<file path="src/rtl/sd_spi_response_transmitter.sv">
// ============================================================================
//  Module   : sd_spi_response_transmitter
//  Purpose  : SD-over-SPI slave MISO path. It decodes each command, tracks the
//             idle and APP_CMD state, and streams the Ncr fill and R1/R3/R7 bytes.
//  Revision : 1.0 - initial release
// ============================================================================
`default_nettype none

module sd_spi_response_transmitter #(
    parameter int          NCR_BYTES     = 1,
    parameter int          ACMD41_POLLS  = 2,
    parameter logic [31:0] OCR           = 32'h00FF8000,
    parameter int          MAX_BLOCK_LEN = 512
) (
    input  logic        clock,
    input  logic        reset,
    input  logic        io_CommandValid,
    input  logic [5:0]  io_Command,
    input  logic [31:0] io_CommandArgument,
    input  logic        io_ByteRequest,
    output logic [7:0]  io_OutputBuffer,
    output logic        io_Busy,
    output logic        io_InIdle,
    output logic        io_AppCmd
);

    localparam int          PW        = (ACMD41_POLLS < 1) ? 1 : $clog2(ACMD41_POLLS + 1);
    localparam logic [PW:0] POLLS_EXT = (PW + 1)'(ACMD41_POLLS);
    localparam logic [31:0] MAX_LEN   = 32'(MAX_BLOCK_LEN);
    localparam logic [3:0]  NCR_INIT  = 4'(NCR_BYTES);

    typedef enum logic [1:0] {
        S_IDLE    = 2'd0,
        S_NCR     = 2'd1,
        S_R1      = 2'd2,
        S_PAYLOAD = 2'd3
    } state_t;

    state_t        state_q;
    logic [7:0]    out_q;
    logic [7:0]    r1_q;
    logic [31:0]   payload_q;
    logic          has_payload_q;
    logic [3:0]    ncr_cnt_q;
    logic [1:0]    idx_q;
    logic          in_idle_q;
    logic          app_cmd_q;
    logic [PW-1:0] poll_q;

    logic          dec_param_err;
    logic          dec_illegal;
    logic          dec_has_payload;
    logic [31:0]   dec_payload;
    logic          dec_idle;
    logic [PW-1:0] dec_poll;
    logic [PW:0]   poll_inc;
    logic [7:0]    dec_r1;

    // Decode is purely combinational; it is committed only when a command is accepted in IDLE.
    always_comb begin
        dec_param_err   = 1'b0;
        dec_illegal     = 1'b0;
        dec_has_payload = 1'b0;
        dec_payload     = 32'h0;
        dec_idle        = in_idle_q;
        dec_poll        = poll_q;
        poll_inc        = {1'b0, poll_q} + {{PW{1'b0}}, 1'b1};
        case (io_Command)
            6'd0: begin
                dec_idle = 1'b1;
                dec_poll = '0;
            end
            6'd8: begin
                dec_has_payload = 1'b1;
                dec_payload     = {20'h0, (io_CommandArgument[11:8] == 4'h1) ? 4'h1 : 4'h0,
                                   io_CommandArgument[7:0]};
            end
            6'd16: begin
                dec_param_err = (io_CommandArgument == 32'h0) || (io_CommandArgument > MAX_LEN);
            end
            6'd55: begin
                dec_illegal = 1'b0;
            end
            6'd41: begin
                if (app_cmd_q) begin
                    if (poll_inc >= POLLS_EXT) begin
                        dec_idle = 1'b0;
                        dec_poll = POLLS_EXT[PW-1:0];
                    end else begin
                        dec_poll = poll_inc[PW-1:0];
                    end
                end else begin
                    dec_illegal = 1'b1;
                end
            end
            6'd58: begin
                dec_has_payload = 1'b1;
                dec_payload     = {~in_idle_q, 1'b0, OCR[29:0]};
            end
            default: begin
                dec_illegal = 1'b1;
            end
        endcase
        dec_r1 = {1'b0, dec_param_err, 3'b000, dec_illegal, 1'b0, dec_idle};
    end

    always_ff @(posedge clock) begin
        if (reset) begin
            state_q       <= S_IDLE;
            out_q         <= 8'hFF;
            r1_q          <= 8'h00;
            payload_q     <= 32'h0;
            has_payload_q <= 1'b0;
            ncr_cnt_q     <= 4'd0;
            idx_q         <= 2'd0;
            in_idle_q     <= 1'b1;
            app_cmd_q     <= 1'b0;
            poll_q        <= '0;
        end else begin
            case (state_q)
                S_IDLE: begin
                    out_q <= 8'hFF;
                    if (io_CommandValid) begin
                        r1_q          <= dec_r1;
                        payload_q     <= dec_payload;
                        has_payload_q <= dec_has_payload;
                        in_idle_q     <= dec_idle;
                        poll_q        <= dec_poll;
                        app_cmd_q     <= (io_Command == 6'd55);
                        ncr_cnt_q     <= NCR_INIT;
                        state_q       <= S_NCR;
                    end
                end
                S_NCR: begin
                    if (io_ByteRequest) begin
                        if (ncr_cnt_q == 4'd1) begin
                            out_q   <= r1_q;
                            state_q <= S_R1;
                        end else begin
                            ncr_cnt_q <= ncr_cnt_q - 4'd1;
                        end
                    end
                end
                S_R1: begin
                    if (io_ByteRequest) begin
                        if (has_payload_q) begin
                            out_q     <= payload_q[31:24];
                            payload_q <= {payload_q[23:0], 8'h00};
                            idx_q     <= 2'd0;
                            state_q   <= S_PAYLOAD;
                        end else begin
                            out_q   <= 8'hFF;
                            state_q <= S_IDLE;
                        end
                    end
                end
                S_PAYLOAD: begin
                    if (io_ByteRequest) begin
                        if (idx_q == 2'd3) begin
                            out_q   <= 8'hFF;
                            state_q <= S_IDLE;
                        end else begin
                            out_q     <= payload_q[31:24];
                            payload_q <= {payload_q[23:0], 8'h00};
                            idx_q     <= idx_q + 2'd1;
                        end
                    end
                end
                default: begin
                    state_q <= S_IDLE;
                    out_q   <= 8'hFF;
                end
            endcase
        end
    end

    assign io_OutputBuffer = out_q;
    assign io_Busy         = (state_q != S_IDLE);
    assign io_InIdle       = in_idle_q;
    assign io_AppCmd       = app_cmd_q;

endmodule

`default_nettype wire

</file>
<file path="config.mk">
export PLATFORM = asap7
export DESIGN_NAME = sd_spi_response_transmitter
export DESIGN_NICKNAME = d
export VERILOG_FILES = /design/src/rtl/sd_spi_response_transmitter.sv
export SDC_FILE = /design/constraint.sdc
export NUM_CORES = 1
export LEC_CHECK = 0
export BUFFER_PORTS_ARGS = -buffer_cell BUFx2_ASAP7_75t_R
export CAP_MARGIN = 25
export CORE_MARGIN = 1.2
export CORE_UTILIZATION = 50
export CORNER = BC
export DETAILED_ROUTE_END_ITERATION = 10
export PLACE_DENSITY = 0.75
export SLEW_MARGIN = 40
export SYNTH_ARGS = -nofsm -noshare
export SYNTH_HDL_FRONTEND = slang
export SYNTH_SLANG_ARGS = --single-unit
</file>
<file path="constraint.sdc">
# times in ps, capacitances in fF
create_clock -name clock -period 508 [get_ports clock]
set_clock_uncertainty 5 [all_clocks]
set_input_delay 101.6 -clock clock [delete_from_list [all_inputs] [get_ports clock]]
set_output_delay 101.6 -clock clock [all_outputs]
set_load 10 [all_outputs]
</file>
Yosys cells after proc, flatten, opt, wreduce, memory -nomap -nowiden

Cells that the tools add are included.

Bitwise gates (word level): 1
$add $sub $neg: 3
Eq/ne operators: 21
Reductions and logical operators: 18
Mux-type cells: 42
Magnitude comparators: 2

Operator list:

| operator                                             | count |
|---|---|
| two-way mux 32 bit                                   | 5 |
| one-hot mux 32 bit (3 select lines)                  | 1 |
| one-hot mux 32 bit (2 select lines)                  | 1 |
| two-way mux 8 bit                                    | 6 |
| > comparator 32 x 10 -> 1 bit, second input constant | 1 |
| logical NOT 32 bit                                   | 1 |
| one-hot mux 8 bit (4 select lines)                   | 1 |
| two-way mux 2 bit                                    | 13 |
| inequality test 2 bit, second input constant         | 10 |
| equality test 6 bit, second input constant           | 3 |
| two-way mux 4 bit                                    | 3 |
| AND reduction 4 bit                                  | 3 |
| AND reduction 6 bit                                  | 2 |
| equality test 4 x 1 -> 1 bit, second input constant  | 2 |
| one-hot mux 2 bit (2 select lines)                   | 2 |
| one-hot mux 2 bit (4 select lines)                   | 1 |
| one-hot mux 4 bit (2 select lines)                   | 1 |
| nonzero test 2 bit                                   | 4 |
| equality test 2 bit, second input constant           | 3 |
| equality test 6 x 4 -> 1 bit, second input constant  | 1 |
| equality test 6 x 5 -> 1 bit, second input constant  | 1 |
| logical NOT 6 bit                                    | 1 |
| two-way mux 1 bit                                    | 6 |
| AND reduction 5 bit                                  | 1 |
| other kinds (13)                                     | 14 |

Logic and storage cells: 97
Register bits: 56
Input port bits: 42

Depth between registers and ports, before layout

Gate-level depths: netlist of run 1.

Depth after elaboration: 5
Mapped depth: 8
Depth with buffers taken out: 5

Least setup slack after synthesis of run 1

OpenSTA, ideal clock, no wires.

Path kind: in2reg
Start point: in io_Command[5]
End point: reg payload_q[8]
Stages: 5
Arrival time: 230.8 ps
Path slack: 259.0 ps
Buffers on the path: 0
Data required time: 489.8 ps
Path through: OR4x1 > OR4x1 > OR5x1 > OA211x2 > AOI211x1

Word-level cells in the longest chain between the ends: 4
Elaborated cells between the ends (all ways): 5
Classes of those cells: 2 x eq/ne; 3 x mux

RTL lines:

| element                                                             | RTL line | text |
|---|---|---|
| from (decl)                                                         | 18       | `input logic [5:0] io_Command,` |
| equality test 6 bit or equality test 6 x 4 -> 1 bit (tied branches) | 68       | `case (io_Command)` |
| one-hot mux 32 bit (2 select lines) (*)                             | 68       |  |
| two-way mux 32 bit (*)                                              | 123      | `if (io_CommandValid) begin` |
| one-hot mux 32 bit (3 select lines) (*)                             | 120      | `case (state_q)` |
| to (signal assigned)                                                | 125      | `payload_q <= dec_payload;` |
| to (signal assigned)                                                | 148      | `payload_q <= {payload_q[23:0], 8'h00};` |
| to (signal assigned)                                                | 164      | `payload_q <= {payload_q[23:0], 8'h00};` |
| to (decl)                                                           | 42       | `logic [31:0] payload_q;` |

Every way passes the cells marked *; elsewhere a longest branch is shown, timed or not. The select of a mux whose other input is x is not followed.
A chain may end at the register's enable or synchronous reset.

Worst setup path in the final report of run 1

Start point: reg state_q[1]
End point: out io_Busy

Word-level cells in the longest chain between the ends: 1

RTL lines:

| element                | RTL line | text |
|---|---|---|
| from (decl)            | 39       | `state_t state_q;` |
| from (signal assigned) | 109      | `state_q <= S_IDLE;` |
| from (signal assigned) | 131      | `state_q <= S_NCR;` |
| from (signal assigned) | 138      | `state_q <= S_R1;` |
| nonzero test 2 bit     | 178      | `assign io_Busy = (state_q != S_IDLE);` |
| to (decl)              | 22       | `output logic io_Busy,` |

Every way passes these cells.

==> impl_metrics.ini, run 1 <==
[placement]
gp_congestion = 0.540
io_buffers = 52
post-dp-hpwl_um = 541

[drt]
wl_um = 727
via_count = 2945
routed_via_density = 7.03
wire_per_inst_um = 1.74
drtIter0Drc = 82
wl_m4_um = 89
drc = 0
ant_nets = 0
drt_pre_antenna_iters = 3
drt-m2-wl_um = 289
wl_m3_um = 329

[timing]
finalCritPeriodShare_pct = 62.0
finalSetupViolCount = 0
max_freq_mhz = 3180
rsz0062_at_grt = no
slew_violations = 0
hold_viol = 0
fin_crit_ps = 315
tns_ps = 0
tightest_slew_ps = 154
slew_headroom_pct = 51.8

[global_routing]
grt_pass1_vias = 2730
grt_max_degree = 31
grt_pass1_wl_um = 1200
grt_overflow = 0
track_usage_pct = 6.73

[die]
fp.dieH_um = 11.5
core_um2 = 80.4
die-area_um2 = 132
start_util_pct = 51.3
pin_count = 53
rows = 33
die_x_um = 11.5

[power_and_ir_drop]
power.clock.fraction_pct = 22.5
switching_share_pct = 34.0
p_leak_nw = 26.6
p_seq_share_pct = 47.6
cell_internal_pwr_uw = 292
powerDensity_nw_per_um2 = 9540
ir_worst_vdd_uv = 3090
combPwrFrac_pct = 30.0
p_sw_uw = 150

[synthesis]
ys_types = 32
ys_warn_count = 1
avgSynthCellArea_um2 = 0.132
async_flop_share_pct = 0
syn_inst = 312
synth-seq-cells = 56
yosysSeqAreaShare_pct = 39.6
synth_area_leaders = DFFHQNx1 40%, AND2x2 5.7%, INVx1 4.9%, AOI221x1 4.5%, OAI22x1 4.2%
netlist_area_um2 = 41.2
synth_most_common_cell = DFFHQNx1
netlist.top_cell.by_area = DFFHQNx1
ys.flop_type = DFFHQNx1
syn_nets = 354
synth_top_cells_by_count = 56 x DFFHQNx1, 46 x INVx1, 27 x AND2x2, 16 x OR3x1
netlist.area_leader.share_pct = 39.6

[final_layout]
fillers = 420
drive_gt1_share_pct = 36.3
num_antenna_cells = 0
final_core_util_pct = 57.7
nets = 394
area_growth_pct = 12.4

[cts]
cts_tree = built
clk_path_buf_depth = 2
numCtsBuffers = 5
cts_sinks = 56
cts_resized = 0
clkTransAtPathRegs_ps = 35
clk_latency_ps = 44
cts.htree.levels = 2
clockRootBuffer = BUFx2
postCtsSetupBuffers = 0
hold_buffers = 0

[critical_path]
rr_worst_depth = 5
worstPathRequired_ps = 401
cp-end-kind = output pin
worst_setup_path_start_kind = flop
worst-setup-path-type = reg -> out
crit_fanout = 26
arrival_ps = 208

[min_path]
worstHoldPathCells = 1
hp-class = reg -> reg

[flow_run]
drv_cap = 0

[run_status]
status = finished, final reports clean
## per-layer routing
metal | vias to the layer above | share of wire [%] | track usage, %
M3 | 176 | 45 | 12.7
M2 | 1571 | 40 | 14.9
M6 | 0 | 0 | 0
M4 | 14 | 12 | 3.53
M1 | 1184 | - | -
M7 | - | 0 | 0
M5 | 0 | 2.6 | 1.88
## cells by family (layout without fill, tap and decap cells)
family,count (synthesis),in the layout,share of synthesized area (%)
AND/OR/NAND/NOR,105,105,24.1
AO/OA/AOI/OAI,83,83,26.6
buffers and inverters,66,107,8.91
flip-flops,56,56,39.6
XOR/XNOR,2,2,0.778
## worst max-delay path, cell delays in order, from the launching register on
cell and delay (ps):
DFFHQNx1 91, NAND2x1 38, BUFx2 33
## registers in the layout (all words and copies together), names as in the netlist
| name | count |
|---|---|
| payload_q | 32 |
| io_AppCmd | 1 |
| io_InIdle | 1 |
| state_q | 2 |
| idx_q | 2 |
| io_OutputBuffer | 8 |
| ncr_cnt_q | 4 |
| has_payload_q | 1 |
| poll_q | 2 |
| r1_q | 3 |
## power by group through the flow
stage	Sequential [mW]	Clock, mW	Combinational (mW)
4_1_cts	0.210	0.100	0.133
3_3_place_gp	0.217	0	0.132
5_1_grt	0.212	0.104	0.138
3_5_place_dp	0.217	0	0.133
2_1_floorplan	0.210	0	0.122
6_report	0.210	0.0993	0.133
## placed cells by master (no fill, tap or decap), types with 3 or more instances in the layout
cell type / Yosys / layout
AND2x2: 27 / 27
AND3x1: 5 / 5
AO21x1: 12 / 12
AO32x1: 10 / 10
AOI211x1: 6 / 6
AOI21x1: 4 / 4
AOI221x1: 9 / 9
AOI22x1: 3 / 3
BUFx2: 14 / 58
DFFHQNx1: 56 / 56
INVx1: 46 / 46
NAND2x1: 6 / 6
NOR2x1: 13 / 13
OA211x2: 14 / 14
OA21x2: 7 / 7
OAI21x1: 3 / 3
OAI22x1: 12 / 12
OR2x2: 13 / 13
OR3x1: 16 / 16
OR4x1: 13 / 13
OR5x1: 6 / 6
## per-stage QoR
step                      std cells  hold WS [ps]  total power [mW]  setup slack [ps]  instance area (µm²)
final                           419          36.6             0.442               193                 46.4
after global routing            419          39.1             0.454               183                 46.4
after CTS                       419          36.8             0.443               193                 46.4
after detailed placement        411          34.9             0.350               185                 45.4
after global placement          411          34.6             0.349               188                 45.4
after floorplan                 312          32.9             0.332               259                 41.2
## worst paths after layout
kind,start,endpoint,slack (ps)
max,state_q[1],io_Busy,193
min,payload_q[8],payload_q[8],37
max reg2reg,state_q[1],io_OutputBuffer[5],209
min reg2reg,payload_q[8],payload_q[8],37
## final cells by class
class	instances	area (µm²)	share of cell area, %
timing repair buffer	53	3.88	8.36
clock buffer	8	0.991	2.14
inverter	46	2.01	4.34
multi-input combinational	190	21.2	45.8
tap	66	1.92	4.15
sequential	56	16.3	35.2
No activity file was read; power rests on OpenSTA's default activity.
==> inputs of run 2 (changes only) <==
--- a/config.mk
+++ b/config.mk
@@ -5,13 +5,14 @@
 export SDC_FILE = /design/constraint.sdc
 export NUM_CORES = 1
 export LEC_CHECK = 0
+export ABC_AREA = 1
 export BUFFER_PORTS_ARGS = -buffer_cell BUFx2_ASAP7_75t_R
 export CAP_MARGIN = 25
 export CORE_MARGIN = 1.2
 export CORE_UTILIZATION = 50
 export CORNER = BC
 export DETAILED_ROUTE_END_ITERATION = 10
-export PLACE_DENSITY = 0.75
+export PLACE_DENSITY = 0.74
 export SLEW_MARGIN = 40
 export SYNTH_ARGS = -nofsm -noshare
 export SYNTH_HDL_FRONTEND = slang
==> constraint.sdc (replaced) <==
# times in ps, capacitances in fF
create_clock -name clock -period 290 [get_ports clock]
set_clock_uncertainty 5 [all_clocks]
set_input_delay 58 -clock clock [delete_from_list [all_inputs] [get_ports clock]]
set_output_delay 58 -clock clock [all_outputs]
set_load 10 [all_outputs]
==> run 2 against run 1 <==
Compared with the run above:
- non-clock buffer count up 3
- highest routed layer unchanged
- critical path depth grew 5
- die area rose by 13%
- sequential share of layout area down 5.0 points
- critical endpoint is now payload_q[23]
- sequential power increased by 120%
- largest cell class unchanged
- area after synthesis up 17%
==> impl_metrics.ini, run 2 <==
[drt]
routed_via_density = 5.92
wl_um = 728
ant_nets = 0
via_count = 3135
drc = 0
wire_per_inst_um = 1.37
drt_pre_antenna_iters = 2
drtIter0Drc = 48

[cts]
cts.htree.levels = 2
clk_path_buf_depth = 2
cts_resized = 0
cts_sinks = 56
cts_tree = built
hold_buffers = 0
postCtsSetupBuffers = 0
clkTransAtPathRegs_ps = 39
clk_latency_ps = 44
clockRootBuffer = BUFx2
numCtsBuffers = 5

[final_layout]
largest_register_ffs = 32
fillers = 532
final_cell_mix = 64 x NOR2x1, 58 x INVx1, 57 x BUFx2
drive_gt1_share_pct = 30.2
num_antenna_cells = 0
regMostFlops = payload_q
final_common_cell = NOR2x1
area_growth_pct = 12.2
nets = 501

[critical_path]
worst_setup_path_start_kind = flop
arrival_ps = 270
slowest_delay_ps = 61
cp_common_cell = OAI21x1
rr_worst_depth = 7
crit_fanout = 21
reg2reg_from = state_q[1]
cp-end-kind = flop
worst-setup-path-type = reg -> reg
worstPathBufferInverterCount = 2
critical-path-top-delay-family = buffers and inverters
r2r_slack_ps = 47
rr_endpoint = payload_q[23]
path_depth = 7
crit_slowest_cell = DFFHQNx1
path_cells = INVx1, AO21x1, OAI21x1, NOR2x2, BUFx3, OAI21x1, AOI21x1
worstPathRequired_ps = 317
crit_start = state_q[1]
worstSetupEndpoint = payload_q[23]

[die]
die-area_um2 = 149
rows = 35
pin_count = 53
core_um2 = 92.4
start_util_pct = 52.2
fp.dieH_um = 12.2
die_x_um = 12.2

[power_and_ir_drop]
p_leak_nw = 31.6
powerDensity_nw_per_um2 = 22800
ir_worst_vdd_uv = 8960

[timing]
rsz0062_at_grt = no
hold_viol = 0
finalWorstSetupSlack_ps = 46.8
tns_ps = 0
slew_violations = 0
finalCritPeriodShare_pct = 83.9
fin_crit_ps = 243
max_freq_mhz = 4110
tightest_slew_ps = 81.9
finalSetupViolCount = 0
slew_headroom_pct = 74.4

[placement]
dp_slack_ps = 52.6
io_buffers = 52
post-dp-hpwl_um = 595
gp_congestion = 0.540

[synthesis]
netlist.area_leader.share_pct = 33.9
ys_warn_count = 1
synth_area_leaders = DFFHQNx1 34%, NOR2x1 12%, OA21x2 9.3%, AO21x1 7.8%, OAI21x1 6.3%
syn_nets = 454
synth_comb_area_leader = compound AO/OA/AOI/OAI gates
syn_inst = 412
avgSynthCellArea_um2 = 0.117
synth_most_common_cell = NOR2x1
netlist_area_um2 = 48.2
synth-seq-cells = 56
yosysSeqAreaShare_pct = 33.9
synth_compound_area_share_pct = 29.5
netlist.top_cell.by_area = DFFHQNx1
synthAdderAreaFrac_pct = 0
synth_top_cells_by_count = 64 x NOR2x1, 58 x INVx1, 56 x DFFHQNx1, 44 x OA21x2, 43 x AO21x1
synthSimpleGateAreaFrac_pct = 27.3
async_flop_share_pct = 0
ys_types = 24
synth-xor-area-share_pct = 0.665
ys.flop_type = DFFHQNx1

[run_status]
status = finished, final reports clean

[global_routing]
grt_pass1_vias = 3179
grt_pass1_wl_um = 1300
track_usage_pct = 6.23
grt_overflow = 0
grt_max_degree = 33

[min_path]
hp-class = in -> reg

[flow_run]
drv_cap = 0
-- run 2: cell types whose count changed in the layout (fill, tap and decap cells not counted), moves of 16 or more --
cell | before | now
OR3x1 | 16 | 0
AO21x1 | 12 | 43
OAI21x1 | 3 | 26
OA21x2 | 7 | 44
NAND2x1 | 6 | 27
NOR2x1 | 13 | 64
AOI21x1 | 4 | 23
-- run 2: through the flow --
stage          area, µm²  cells  hold WS, ps  total power, mW  utilization [%]
3_3_place_gp        53.1    522         31.5             1.09             57.5
4_1_cts             54.1    530         31.2             1.24             58.6
3_5_place_dp        53.1    522         31.7             1.10             57.5
2_1_floorplan       48.2    412         30.6             1.04                -
5_1_grt             54.1    530         29.6             1.28             58.6
6_report            54.1    530         32.5             1.24             58.6
-- run 2: cell families after synthesis --
family                 Yosys count
AO/OA/AOI/OAI                  138
XOR/XNOR                         2
buffers and inverters           78
flip-flops                      56
AND/OR/NAND/NOR                138
-- run 2: how the worst min path moves through the flow --
| stage | depth (start not counted) | end | slack [ps] | start |
|---|---|---|---|---|
| 2_1_floorplan | 1 | idx_q[1] | 31 | idx_q[1] |
| 3_3_place_gp | 1 | idx_q[1] | 32 | idx_q[1] |
| 3_5_place_dp | 1 | idx_q[1] | 32 | idx_q[1] |
| 4_1_cts | 4 | payload_q[1] | 31 | io_CommandArgument[1] |
| 5_1_grt | 4 | payload_q[4] | 30 | io_CommandArgument[4] |
| 6_report | 4 | payload_q[4] | 32 | io_CommandArgument[4] |
-- run 2: worst min-delay path: stages --
cell and delay, ps:
BUFx2 11, INVx1 5, OA21x2 15, NOR2x1 7
-- run 2: metal layers --
layer | vias to the layer above | wire [µm] | track usage (%)
M5 | 0 | 19 | 1.48
M2 | 1600 | 291 | 13.1
M1 | 1416 | - | -
M3 | 103 | 350 | 12.9
M6 | 0 | 0 | 0
M7 | - | 0 | 0
M4 | 16 | 66 | 2.63
-- run 2: power by group --
| part | internal [mW] | leakage (nW) | total, mW | switching (mW) |
|---|---|---|---|---|
| registers | 0.420 | 8.87 | 0.470 | 0.0503 |
| logic | 0.238 | 22.2 | 0.610 | 0.372 |
| clock network | 0.0547 | 0.610 | 0.155 | 0.0998 |
-- run 2: layout make-up --
cell class	instances	area, µm²	share of cell area, %
multi-input combinational	278	27.7	51.3
sequential	56	16.3	30.2
timing repair buffer	56	4.20	7.76
inverter	62	2.77	5.12
tap	70	2.04	3.77
clock buffer	6	0.598	1.11
clock inverter	2	0.423	0.782
==> inputs of run 3 (changes only) <==
--- a/config.mk
+++ b/config.mk
@@ -12,7 +12,7 @@
 export CORE_UTILIZATION = 50
 export CORNER = BC
 export DETAILED_ROUTE_END_ITERATION = 10
-export PLACE_DENSITY = 0.74
+export PLACE_DENSITY = 0.77
 export SLEW_MARGIN = 40
 export SYNTH_ARGS = -nofsm -noshare
 export SYNTH_HDL_FRONTEND = slang
==> constraint.sdc (replaced) <==
# times in ps, capacitances in fF
create_clock -name clock -period 210 [get_ports clock]
set_clock_uncertainty 5 [all_clocks]
set_input_delay 42 -clock clock [delete_from_list [all_inputs] [get_ports clock]]
set_output_delay 42 -clock clock [all_outputs]
set_load 10 [all_outputs]
==> run 3 against run 2 <==
Compared with the run above:
- first-iteration DRC count rose by 19%
- register-to-register slack worse by 39 ps
- die area stayed put
- sequential share of layout area shrank 0.55 points
- utilization up 1.2 points
- sequential cell count stayed put
- critical path type is now reg -> out
- critical endpoint is now io_Busy
- largest cell class unchanged
- largest power group unchanged
==> impl_metrics.ini, run 3 (synthesis gave the netlist of run 2 again) <==
[run_status]
status = finished, final reports clean

[timing]
hold_viol = 0
slew_violations = 0
finalCritPeriodShare_pct = 96.8
max_freq_mhz = 4920
fin_crit_ps = 203
tns_ps = 0
slew_headroom_pct = 78.8
finalSetupViolCount = 0
worst_hold_slack_ps = 7.53
tightest_slew_ps = 67.9
rsz0062_at_grt = no

[final_layout]
nets = 515
drive_gt1_share_pct = 32.7
largest_register_ffs = 32
fillers = 513
final_cell_mix = 64 x NOR2x1, 58 x INVx1, 57 x BUFx2
num_antenna_cells = 0
regMostFlops = payload_q
area_growth_pct = 14.4
final_common_cell = NOR2x1

[cts]
numCtsBuffers = 5
clockRootBuffer = BUFx2
clkTransAtPathRegs_ps = 37
cts_sinks = 56
hold_buffers = 0
cts.htree.levels = 2
cts_tree = built
clk_latency_ps = 44
clk_path_buf_depth = 2

[global_routing]
grt_overflow = 0
grt_pass1_vias = 3121
grt_max_degree = 32
track_usage_pct = 6.32
grt_pass1_wl_um = 1310

[die]
core_um2 = 92.4
rows = 35
fp.dieH_um = 12.2
pin_count = 53
die-area_um2 = 149
start_util_pct = 52.2
die_x_um = 12.2

[critical_path]
rr_worst_depth = 7
worst_setup_path_start_kind = flop
worstPathRequired_ps = 163
arrival_ps = 156
crit_fanout = 4
worst-setup-path-type = reg -> out
cp-end-kind = output pin

[power_and_ir_drop]
ir_worst_vdd_uv = 10100
p_leak_nw = 33.2
powerDensity_nw_per_um2 = 31300

[placement]
io_buffers = 52
gp_congestion = 0.541
post-dp-hpwl_um = 604

[drt]
wl_um = 740
wl_m4_um = 64
via_count = 3242
wl_m3_um = 352
drt-m2-wl_um = 302
drc = 0
ant_nets = 0
drtIter0Drc = 57
wire_per_inst_um = 1.36
routed_via_density = 5.96
drt_pre_antenna_iters = 3

[flow_run]
drv_cap = 0

[min_path]
worstHoldPathCells = 2
hp-class = in -> reg
[run 3: changes by cell type in the layout (fill, tap and decap cells not counted)]
| cell | before | now |
|---|---|---|
| DFFHQNx1 | 56 | 54 |
| BUFx6f | 1 | 5 |
| BUFx3 | 3 | 14 |
| BUFx12 | 1 | 0 |
| CKINVDCx6p67 | 1 | 0 |
| DFFHQNx2 | 0 | 2 |
| INVx6 | 0 | 1 |
[run 3: per-stage QoR]
step	setup slack, ps	power [mW]	cells	util, %	area, µm²
6_report	6.72	1.73	544	59.8	55.2
5_1_grt	1.40	1.79	544	59.8	55.2
4_1_cts	4.91	1.73	544	59.7	55.2
3_5_place_dp	9.33	1.55	533	58.7	54.2
3_3_place_gp	14.8	1.54	533	58.7	54.2
2_1_floorplan	19.5	1.43	412	-	48.2
[run 3: worst paths after layout]
kind	from	end	slack (ps)
setup / recovery	state_q[0]	io_Busy	7
hold / removal	reset	ncr_cnt_q[2]	8
setup reg to reg	state_q[1]	idx_q[0]	7
hold reg to reg	idx_q[1]	idx_q[1]	33
[run 3: repair_timing]
action	CTS	global route
gates resized for setup	4	1
endpoints found under the setup margin	1	1
cloned	0	0
setup buffers	3	0
[run 3: power by group]
part	internal [mW]	leakage, nW	switching [mW]
logic	0.371	23.8	0.537
registers	0.582	8.95	0.0586
clock network	0.0469	0.408	0.131
[run 3: area by class of cell]
type	count	area (µm²)	area share [%]
multi-input combinational	278	27.7	50.2
inverter	62	2.77	5.02
clock buffer	6	0.437	0.792
timing repair buffer	70	5.67	10.3
clock inverter	2	0.190	0.343
sequential	56	16.4	29.6
tap	70	2.04	3.70
[run 3: critical path: stages (launching register included)]
cell	delay (ps)
DFFHQNx2	48
BUFx3	17
AND2x2	18
INVx2	10
BUFx6f	17
[run 3: layer usage]
metal	share of wire, %	GRT usage [%]
M6	0	0
M4	8.6	2.45
M7	0	0
M2	41	14.1
M3	48	12.5
M5	2.6	1.73
